$ cat src/rtl/divider_pkg.sv
// Shared types and helpers for the iterative array divider.
package divider_pkg;

    typedef enum logic [1:0] {
        IDLE,
        DIVIDE,
        DONE
    } state_e;

    // Iteration counter width, never narrower than one bit.
    function automatic int counter_width(input int iterations);
        return (iterations > 1) ? $clog2(iterations) : 1;
    endfunction

endpackage

$ cat src/rtl/restoring_divider_row.sv
// One restoring-division step: shift in a dividend bit, trial-subtract the
// divisor, keep the difference when it does not borrow.
module restoring_divider_row #(
    parameter int DATA_WIDTH = 8
) (
    input  logic [DATA_WIDTH-1:0] rem_i,
    input  logic                  dividend_bit_i,
    input  logic [DATA_WIDTH-1:0] divisor_i,
    output logic [DATA_WIDTH-1:0] rem_o,
    output logic                  quotient_bit_o
);

    logic [DATA_WIDTH:0]   shifted;
    logic [DATA_WIDTH-1:0] diff;
    logic                  borrow_lo;
    logic                  borrow;

    assign shifted = {rem_i, dividend_bit_i};

    // The shifted value's MSB can cover the borrow out of the low-word subtract.
    assign {borrow_lo, diff} = {1'b0, shifted[DATA_WIDTH-1:0]} - {1'b0, divisor_i};
    assign borrow            = borrow_lo & ~shifted[DATA_WIDTH];

    assign quotient_bit_o = ~borrow;
    assign rem_o          = borrow ? shifted[DATA_WIDTH-1:0] : diff;

endmodule

$ cat src/rtl/iterative_array_divider.sv
// Unsigned iterative divider: BITS_PER_CYCLE chained restoring rows resolve that
// many quotient bits per cycle; a zero divisor short-circuits straight to DONE.
module iterative_array_divider
    import divider_pkg::*;
#(
    parameter int DATA_WIDTH     = 8,
    parameter int BITS_PER_CYCLE = 4
) (
    input  logic                  clk_i,
    input  logic                  rst_i,
    input  logic [DATA_WIDTH-1:0] dividend_i,
    input  logic [DATA_WIDTH-1:0] divisor_i,
    input  logic                  valid_i,
    output logic                  ready_o,
    output logic [DATA_WIDTH-1:0] quotient_o,
    output logic [DATA_WIDTH-1:0] remainder_o,
    output logic                  valid_o,
    output logic                  divide_by_zero_o
);

    localparam int               ITERATIONS = DATA_WIDTH / BITS_PER_CYCLE;
    localparam int               CNT_W      = counter_width(ITERATIONS);
    localparam logic [CNT_W-1:0] LAST_ITER  = CNT_W'(ITERATIONS - 1);

    state_e                    state_q, state_d;
    logic [CNT_W-1:0]          count_q;
    logic [DATA_WIDTH-1:0]     work_q;
    logic [DATA_WIDTH-1:0]     divisor_q;
    logic [DATA_WIDTH-1:0]     rem_q;
    logic [DATA_WIDTH-1:0]     quotient_q;
    logic [DATA_WIDTH-1:0]     remainder_q;
    logic                      dbz_q;

    logic                      accept;
    logic                      divisor_zero;
    logic                      last_iter;
    logic [DATA_WIDTH-1:0]     rem_chain [0:BITS_PER_CYCLE];
    logic [BITS_PER_CYCLE-1:0] q_group;
    logic [DATA_WIDTH-1:0]     work_next;

    assign accept       = valid_i && (state_q == IDLE);
    assign divisor_zero = (divisor_i == '0);
    assign last_iter    = (count_q == LAST_ITER);

    // work_q shifts dividend bits out at the top while quotient bits enter at
    // the bottom, so after the last iteration it holds the full quotient.
    assign rem_chain[0] = rem_q;
    for (genvar k = 0; k < BITS_PER_CYCLE; k++) begin : g_row
        restoring_divider_row #(
            .DATA_WIDTH(DATA_WIDTH)
        ) u_row (
            .rem_i         (rem_chain[k]),
            .dividend_bit_i(work_q[DATA_WIDTH-1-k]),
            .divisor_i     (divisor_q),
            .rem_o         (rem_chain[k+1]),
            .quotient_bit_o(q_group[BITS_PER_CYCLE-1-k])
        );
    end
    assign work_next = (work_q << BITS_PER_CYCLE) | DATA_WIDTH'(q_group);

    always_ff @(posedge clk_i) begin
        if (rst_i) state_q <= IDLE;
        else       state_q <= state_d;
    end

    // NOTE: every always_comb output gets a default first so no path infers a latch.
    always_comb begin
        state_d = state_q;
        case (state_q)
            IDLE:    if (valid_i) state_d = divisor_zero ? DONE : DIVIDE;
            DIVIDE:  if (last_iter) state_d = DONE;
            DONE:    state_d = IDLE;
            default: state_d = IDLE;
        endcase
    end

    always_ff @(posedge clk_i) begin
        if (rst_i || accept)      count_q <= '0;
        else if (state_q == DIVIDE) count_q <= count_q + CNT_W'(1);
    end

    // NOTE: operand and working registers are not reset; they are always loaded on accept before use.
    always_ff @(posedge clk_i) begin
        if (accept) begin
            work_q    <= dividend_i;
            divisor_q <= divisor_i;
            rem_q     <= '0;
        end else if (state_q == DIVIDE) begin
            work_q    <= work_next;
            rem_q     <= rem_chain[BITS_PER_CYCLE];
        end
    end

    always_ff @(posedge clk_i) begin
        if (rst_i) begin
            quotient_q  <= '0;
            remainder_q <= '0;
            dbz_q       <= 1'b0;
        end else if (accept && divisor_zero) begin
            quotient_q  <= '1;
            remainder_q <= dividend_i;
            dbz_q       <= 1'b1;
        end else if ((state_q == DIVIDE) && last_iter) begin
            quotient_q  <= work_next;
            remainder_q <= rem_chain[BITS_PER_CYCLE];
            dbz_q       <= 1'b0;
        end
    end

    assign ready_o          = (state_q == IDLE);
    assign valid_o          = (state_q == DONE);
    assign quotient_o       = quotient_q;
    assign remainder_o      = remainder_q;
    assign divide_by_zero_o = dbz_q;

endmodule
$ cat config.mk
export PLATFORM = asap7
export DESIGN_NAME = iterative_array_divider
export DESIGN_NICKNAME = d
export VERILOG_FILES = /design/src/rtl/divider_pkg.sv /design/src/rtl/restoring_divider_row.sv /design/src/rtl/iterative_array_divider.sv
export SDC_FILE = /design/constraint.sdc
export NUM_CORES = 1
export LEC_CHECK = 0
export ABC_AREA = 1
export BUFFER_PORTS_ARGS = -buffer_cell BUFx2_ASAP7_75t_R
export CAP_MARGIN = 40
export CORE_UTILIZATION = 35
export CORNER = TC
export CTS_CLUSTER_SIZE = 25
export DETAILED_ROUTE_END_ITERATION = 10
export GPL_TIMING_DRIVEN = 0
export PLACE_DENSITY = 0.52
export REMOVE_ABC_BUFFERS = 1
export SETUP_SLACK_MARGIN = 10.0
export SLEW_MARGIN = 20
export SYNTH_ARGS = -nofsm -noshare
export SYNTH_HDL_FRONTEND = slang
export SYNTH_SLANG_ARGS = --single-unit
$ cat constraint.sdc
# times in ps, capacitances in fF
create_clock -name clk_i -period 1351 [get_ports clk_i]
set_clock_uncertainty 20 [all_clocks]
set_input_delay 67.55 -clock clk_i [delete_from_list [all_inputs] [get_ports clk_i]]
set_output_delay 67.55 -clock clk_i [all_outputs]
set_load 0.5 [all_outputs]
======== Yosys cells after proc, flatten, opt, wreduce, memory -nomap -nowiden ========
Cells that the tools add are included.
storage, ports and cells
  input bits .............................. 19
  output and inout bits ................... 19
  memory bits (read-only) ................. 0
  latch bits .............................. 0
  bits in writable memories ............... 0
  flip-flop bits (word level) ............. 44
  logic and storage cells ................. 55
  memories ................................ 0
cells by class
  multiplexer cells ....................... 16
  shift-type cells ........................ 0
  $mul .................................... 0
  bitwise gates (word level) .............. 13
  divide/modulo/power cells ............... 0
  add/subtract/negate cells ............... 5
  reductions and logical operators ........ 9
  $lt $le $gt $ge ......................... 0
  eq/ne operators ......................... 4
operators by type and width
  kind                 number
  $mux 8               10
  $sub 8x8->9          4
  $logic_not 8->1      1
  $not 1->1            8
  $or 8x4->8           1
  $mux 2               3
  $and 1x1->1          4
  $ne 2x2->1 const B   2
  $pmux 2 s2           1
  $reduce_bool 2->1    2
  $logic_and 1x1->1    3
  $eq 2x1->1 const B   1
  $eq 2x2->1 const B   1
  $logic_not 2->1      1
  $mux 1               2
  $reduce_and 2->1     1
  $add 1x1->1 const B  1
  $logic_or 1x1->1     1

======== Longest topological paths before layout ========
Gate-level depths: netlist of run 1.
  depth after elaboration ................. 15
  depth in mapped cells ................... 39
  gate-level depth less buffers ........... 36

======== Cells and area by module ========
A second synthesis of run 1 with hierarchy kept.
second synthesis, totals
  cells, all modules ...................... 625
  area, all modules ....................... 70.567 µm²
by module, submodules not included
  module                   sequential area each (µm²)  area an instance (µm²)  cells an instance  instances
  restoring_divider_row    0.000                       10.016                  97                 4
  iterative_array_divider  12.830                      30.501                  237                1

======== Least setup slack after synthesis of run 1 ========
OpenSTA, ideal clock, no wires.
  path kind ............................... register to register
  start ................................... reg divisor_q[1]
  end ..................................... reg rem_q[1]
  cell stages (with the launch flop) ...... 36
  required time ........................... 1,310.2 ps
  library setup time ...................... 20.8 ps
  arrival time ............................ 945.5 ps
  path buffers ............................ 2
  period minus slack after synthesis ...... 986.3 ps
  path slack .............................. 364.7 ps
  cells stage by stage .................... DFFHQNx1 -> INVx1 -> FAx1 -> INVx1 -> FAx1 -> NAND2x1 -> AOI21x1 -> XNOR2x2 -> NAND2x1 -> AOI21x1 -> NOR2x2 -> OAI21x1 -> NOR2x1 -> NAND2x2 -> NAND2x2 -> BUFx12f -> NAND2x1 -> XOR2x2 -> FAx1 -> AND2x2 -> INVx1 -> OAI21x1 -> AOI21x1 -> NOR3x2 -> OAI21x1 -> OAI21x1 -> INVx1 -> FAx1 -> INVx1 -> NOR3x2 -> NOR2x1 -> NOR2x2 -> NOR2x2 -> BUFx12f -> OAI21x1 -> AOI21x1
between the ends
  word-level cells in the longest chain between the ends .. 12
  elaborated cells on any way between the ends .. 15
  those cells by class .................... add/sub: 4; mux: 4; bitwise: 7
ends and longest elaborated chain
  element                                   RTL line                                                  RTL
  from (decl)                               iterative_array_divider.sv:28                             logic [DATA_WIDTH-1:0] divisor_q;
  from (signal assigned)                    iterative_array_divider.sv:86                             divisor_q <= divisor_i;
  $sub 8x8->9                               restoring_divider_row.sv:21                               assign {borrow_lo, diff} = {1'b0, shifted[DATA_WIDTH-1:0]} - {1'b0, divisor_i};
  $and 1x1->1                               restoring_divider_row.sv:22                               assign borrow = borrow_lo & ~shifted[DATA_WIDTH];
  $mux 8                                    restoring_divider_row.sv:25                               assign rem_o = borrow ? shifted[DATA_WIDTH-1:0] : diff;
  $sub 8x8->9 or $not 1->1 (tied branches)  restoring_divider_row.sv:21, restoring_divider_row.sv:22
  $and 1x1->1                               restoring_divider_row.sv:22
  $mux 8                                    restoring_divider_row.sv:25
  $sub 8x8->9 or $not 1->1 (tied branches)  restoring_divider_row.sv:21, restoring_divider_row.sv:22
  $and 1x1->1                               restoring_divider_row.sv:22
  $mux 8                                    restoring_divider_row.sv:25
  $sub 8x8->9 or $not 1->1 (tied branches)  restoring_divider_row.sv:21, restoring_divider_row.sv:22
  $and 1x1->1                               restoring_divider_row.sv:22
  $mux 8 (*)                                restoring_divider_row.sv:25
  to (signal assigned)                      iterative_array_divider.sv:90                             rem_q <= rem_chain[BITS_PER_CYCLE];
  to (decl)                                 iterative_array_divider.sv:29                             logic [DATA_WIDTH-1:0] rem_q;
Mark *: on every way between the ends. The rest lies on a longest branch, timed or not.
A chain may end at the register's enable or synchronous reset.

======== Worst setup path in the final report of run 1 ========
  start ................................... reg divisor_q[0]
  end ..................................... reg rem_q[6]
The elaborated chain is that of the path after synthesis.

==> flow_metrics.env, run 1 <==
export IMPL_outcome="finished clean"
export IMPL_firstDrtPassIters=4
export IMPL_dpl_hpwl_um=1440
export IMPL_grt_pass1_vias=5209
export IMPL_synth_comb_area_leader="simple AND/OR/NAND/NOR gates"
export IMPL_pin_count=38
export IMPL_multi_input_area_sq_um=58.2
export IMPL_grt_start_max_net_pins=32
export IMPL_die_area_sq_um=292
export IMPL_ys_seq_area_share_pct=16.1
export IMPL_cts_setup_buffers=0
export IMPL_rsz0062_at_grt="no"
export IMPL_layout_drive_gt1_share_pct=22.9
export IMPL_initial_utilization_pct=35.7
export IMPL_cts_tree="built"
export IMPL_max_slew_margin_pct=53.0
export IMPL_fin_crit_sh_pct=87.3
export IMPL_hold_viol=0
export IMPL_cts_root_buffer="BUFx4"
export IMPL_fillCellCount=1122
export IMPL_m3_length_um=860
export IMPL_wirelength_m2_um=686
export IMPL_crit_slowest_cell="DFFHQNx1"
export IMPL_cp_max_fo=13
export IMPL_synth_avg_cell_area_sq_um=0.116
export IMPL_layout_commonest_cell="INVx1"
export IMPL_fp_row_count=55
export IMPL_syn_to_final_growth_pct=4.81
export IMPL_grt_pass1_wl_um=2640
export IMPL_synth_xor_area_share_pct=6.86
export IMPL_core_area_sq_um=223
export IMPL_grtUsageTotal_pct=7.09
export IMPL_cts_sinks=44
export IMPL_cts_buffer_depth=2
export IMPL_rrSetupSlack_ps=172
export IMPL_nets=735
export IMPL_die_w_um=17.1
export IMPL_syn_inst=685
export IMPL_cts_htree_levels=2
export IMPL_timing_rr_end="rem_q[6]$_SDFFE_PP0P_"
export IMPL_via_per_inst=6.66
export IMPL_finalSetupViolCount=0
export IMPL_synth_compound_area_share_pct=31.3
export IMPL_diodes=0
export IMPL_wirelength_um=1650
export IMPL_dp_slack_ps=178
export IMPL_io_buffers=37
export IMPL_overflow=0
export IMPL_synth_area_sq_um=79.7
export IMPL_final_cell_mix="INVx1 (106), AOI21x1 (85), NOR2x1 (84), OAI21x1 (70), NAND2x1 (63)"
export IMPL_critPathRequiredTime_ps=1382
export IMPL_post_drt_wl_per_cell_um=2.00
export IMPL_numCtsBuffers=5
export IMPL_setup_ws_ps=172
export IMPL_synth_seq_cells=44
export IMPL_cap_violations=0
export IMPL_route_detailed_drc=0
export IMPL_synth_warnings=1
export IMPL_cp_arrival_ps=1210
export IMPL_wl_m4_um=83
export IMPL_worst_slew_pin_slew_ps=150
export IMPL_final_seq_area_sq_um=12.8
export IMPL_drv_slew=0
export IMPL_reg2reg_from="divisor_q[0]$_DFFE_PP_"
export IMPL_drtIter0Drc=95
export IMPL_final_util_pct=37.4
export IMPL_num_vias=5466
export IMPL_cp_end_kind="flip-flop"
export IMPL_fin_setup_tns_ps=0
export IMPL_synthSimpleGateAreaFrac_pct=33.4
export IMPL_cp_common_cell="NOR2x1"
export IMPL_synth_adder_area_share_pct=1.54
export IMPL_hold_class="in2reg"
export IMPL_cts_resized_gates=0
export IMPL_fmax_ghz=0.848
export IMPL_critPathLaunch="divisor_q[0]$_DFFE_PP_"
export IMPL_final_min_clock_period_ps=1179
export IMPL_die_y_um=17.1
export IMPL_max_stage_delay_ps=95
export IMPL_crit_end="rem_q[6]$_SDFFE_PP0P_"
export IMPL_cts_hold_buffers_added=0
export IMPL_gp_congestion=0.553
export IMPL_clk_latency_ps=57
export IMPL_synthDistinctLibCells=39
export IMPL_hold_depth=2
export IMPL_worstSetupPathType="reg2reg"
export IMPL_drtAntennaViolNets=0
export IMPL_worstSetupStartpointType="flip-flop"
export IMPL_clk_pin_slew_ps=25
export IMPL_reg2regPathDepth=36
==> worst min path at each step <==
stage | start | to
3_5_place_dp | quotient_o[3]$_SDFFE_PP0P_ | quotient_o[3]$_SDFFE_PP0P_
5_1_grt | divisor_i[3] | divisor_q[3]$_DFFE_PP_
4_1_cts | divisor_i[3] | divisor_q[3]$_DFFE_PP_
3_3_place_gp | quotient_o[3]$_SDFFE_PP0P_ | quotient_o[3]$_SDFFE_PP0P_
2_1_floorplan | quotient_o[3]$_SDFFE_PP0P_ | quotient_o[3]$_SDFFE_PP0P_
6_report | divisor_i[3] | divisor_q[3]$_DFFE_PP_
==> metal layers <==
metal / global-route usage [%] / vias up / part of all wire, %
M3: 15.5 / 193 / 52
M1: - / 2256 / -
M4: 0.969 / 20 / 5.0
M7: 0 / - / 0
M5: 0.862 / 0 / 0.91
M6: 0 / 0 / 0
M2: 16.7 / 2997 / 42
==> through the flow <==
step / instance area (sq um) / std cells / hold slack [ps]
2_1_floorplan: 76.3 / 663 / 35.8
3_3_place_gp: 82.2 / 810 / 39.9
3_5_place_dp: 82.4 / 811 / 40.6
4_1_cts: 83.2 / 819 / 9.07
5_1_grt: 83.5 / 821 / 7.71
6_report: 83.5 / 821 / 10.0
==> synthesized netlist by cell type, drive strengths merged <==
library cell,instances,area share (%)
NOR3,17,3.8
AO21,26,2.9
OR3,1,0.11
AND4,1,0.13
AOI221,1,0.26
AOI21,85,12
OAI21,70,10
NAND2,83,11
NAND3,16,3.2
AND3,14,1.5
FA,6,1.5
XOR2,20,4.0
OA21,19,2.4
NOR2,104,13
AND2,8,0.88
INV,115,6.6
OR5,1,0.15
XNOR2,14,2.8
OR4,1,0.13
AOI22,5,0.92
AO32,1,0.15
AO221,10,1.9
OA211,1,0.15
DFFHQN,44,16
BUF,22,4.2
==> flip-flops by register name, indices dropped and copies added, names as in the netlist <==
| signal | count |
|---|---|
| quotient_o | 8 |
| work_q | 8 |
| divisor_q | 8 |
| divide_by_zero_o | 1 |
| state_q | 2 |
| rem_q | 8 |
| count_q | 1 |
| remainder_o | 8 |
==> area by class of cell <==
cell class / instances / area share [%]
clock buffer: 7 / 0.891
clock inverter: 1 / 0.0873
inverter: 115 / 6.30
multi-input combinational: 504 / 69.8
sequential: 44 / 15.4
tap: 110 / 3.84
timing repair buffer: 40 / 3.75
==> critical path: cells and delay by family (launching register included) <==
family / cells / cell delay [ps]
buf+inv: 6 / 168
xor+xnor: 1 / 37
simple gates: 18 / 524
fa+ha+maj: 3 / 106
compound gates: 8 / 205
flops: 1 / 95
==> cells by family after synthesis <==
group,after synthesis
AO/OA/AOI/OAI,218
XOR/XNOR,34
buffers and inverters,137
adder cells (fa/ha/maj),6
AND/OR/NAND/NOR,246
flip-flops,44
Power of run 1 is left out: the tool's default activity adds up to more than one toggle a clock period on the data nets, which glitch-free logic cannot reach.
==> run 2, diff against run 1 <==
--- a/config.mk
+++ b/config.mk
@@ -10,6 +10,7 @@
 export CAP_MARGIN = 40
 export CORE_UTILIZATION = 35
 export CORNER = TC
+export CTS_BUF_LIST = BUFx8_ASAP7_75t_R
 export CTS_CLUSTER_SIZE = 25
 export DETAILED_ROUTE_END_ITERATION = 10
 export GPL_TIMING_DRIVEN = 0
==> flow_metrics.env, run 2 (same netlist as run 1, synthesis figures left out) <==
export IMPL_cts_resized_gates=0
export IMPL_worst_path_buf_inv=6
export IMPL_cts_setup_buffers=0
export IMPL_fp_row_count=55
export IMPL_wirelength_um=1660
export IMPL_drv_slew=0
export IMPL_post_drt_wl_per_cell_um=2.02
export IMPL_initial_utilization_pct=35.7
export IMPL_core_area_sq_um=223
export IMPL_cts_sinks=44
export IMPL_wirelength_m2_um=680
export IMPL_fillCellCount=1122
export IMPL_fin_setup_tns_ps=0
export IMPL_layout_commonest_cell="INVx1"
export IMPL_final_min_clock_period_ps=1177
export IMPL_firstDrtPassIters=4
export IMPL_finalSetupViolCount=0
export IMPL_clk_pin_slew_ps=16
export IMPL_path_delay_family="simple AND/OR/NAND/NOR gates"
export IMPL_rsz0062_at_grt="no"
export IMPL_hold_class="in2reg"
export IMPL_cts_root_buffer="BUFx8"
export IMPL_worst_slew_pin_slew_ps=152
export IMPL_grt_start_max_net_pins=32
export IMPL_cp_max_fo=13
export IMPL_m3_length_um=870
export IMPL_gp_congestion=0.553
export IMPL_drtIter0Drc=96
export IMPL_cap_violations=0
export IMPL_hold_viol=0
export IMPL_cp_arrival_ps=1197
export IMPL_die_w_um=17.1
export IMPL_cts_buffer_depth=2
export IMPL_die_y_um=17.1
export IMPL_dpl_hpwl_um=1440
export IMPL_final_cell_mix="INVx1 (106), AOI21x1 (85), NOR2x1 (84), OAI21x1 (70), NAND2x1 (63)"
export IMPL_grt_pass1_wl_um=2650
export IMPL_syn_to_final_growth_pct=5.42
export IMPL_pin_count=38
export IMPL_critPathRequiredTime_ps=1371
export IMPL_overflow=0
export IMPL_cts_hold_buffers_added=0
export IMPL_top_layer="M5"
export IMPL_wl_m4_um=89
export IMPL_route_detailed_drc=0
export IMPL_max_slew_margin_pct=52.6
export IMPL_grt_pass1_vias=5221
export IMPL_numCtsBuffers=5
export IMPL_outcome="finished clean"
export IMPL_grtUsageTotal_pct=7.12
export IMPL_final_util_pct=37.7
export IMPL_die_area_sq_um=292
export IMPL_cts_htree_levels=2
export IMPL_layout_drive_gt1_share_pct=22.9
export IMPL_via_per_inst=6.69
export IMPL_worstSetupPathType="reg2reg"
export IMPL_drtAntennaViolNets=0
export IMPL_crit_slowest_cell="DFFHQNx1"
export IMPL_max_stage_delay_ps=91
export IMPL_worstSetupStartpointType="flip-flop"
export IMPL_diodes=0
export IMPL_cp_common_cell="NOR2x1"
export IMPL_io_buffers=37
export IMPL_fmax_ghz=0.849
export IMPL_cp_end_kind="flip-flop"
export IMPL_nets=735
export IMPL_fin_crit_sh_pct=87.2
export IMPL_clk_latency_ps=49
export IMPL_cts_tree="built"
export IMPL_num_vias=5492
## run 2: changes by cell type in the layout (fill, tap and decap cells not counted)
| cell | change |
|---|---|
| BUFx8 | +7 |
| BUFx4 | -5 |
| BUFx4f | -2 |
## run 2: final cells by class
cell class / instances / area (sq um) / area share (%)
Timing Repair Buffer: 40 / 3.13 / 3.73
Multi-Input combinational cell: 504 / 58.2 / 69.4
Sequential cell: 44 / 12.8 / 15.3
Tap cell: 110 / 3.21 / 3.82
Clock inverter: 1 / 0.0729 / 0.0868
Inverter: 115 / 5.26 / 6.27
Clock buffer: 7 / 1.22 / 1.46
## run 2: through the flow
stage | hold slack (ps) | cell area, sq um | instances | setup WS (ps)
2_1_floorplan | 35.8 | 76.3 | 663 | 278
3_3_place_gp | 39.9 | 82.2 | 810 | 161
3_5_place_dp | 40.6 | 82.4 | 811 | 178
4_1_cts | 20.4 | 83.7 | 819 | 172
5_1_grt | 20.1 | 84.0 | 821 | 111
6_report | 21.2 | 84.0 | 821 | 174
## run 2: worst register-to-register path: cells and delay by family (launching register included)
| kind | cells | stage delay (ps) |
|---|---|---|
| AO/OA/AOI/OAI | 8 | 208 |
| XOR/XNOR | 1 | 37 |
| adder cells (fa/ha/maj) | 3 | 107 |
| buffers and inverters | 6 | 170 |
| flip-flops | 1 | 91 |
| AND/OR/NAND/NOR | 18 | 536 |
## run 2: final timing paths
path	startpoint	endpoint	slack, ps	cells after the start
worst max-delay path	divisor_q[0]$_DFFE_PP_	rem_q[6]$_SDFFE_PP0P_	174	36
worst min-delay path	divisor_i[3]	divisor_q[3]$_DFFE_PP_	21	2
worst max register to register	divisor_q[0]$_DFFE_PP_	rem_q[6]$_SDFFE_PP0P_	174	36
worst min register to register	quotient_o[3]$_SDFFE_PP0P_	quotient_o[3]$_SDFFE_PP0P_	42	1
## run 2: metal layers
layer,GRT usage [%],vias to the layer above
M7,0,-
M3,15.5,190
M2,16.7,3028
M4,1.01,18
M5,0.862,0
M6,0,0
M1,-,2256
Power of run 2 is left out for the same reason.
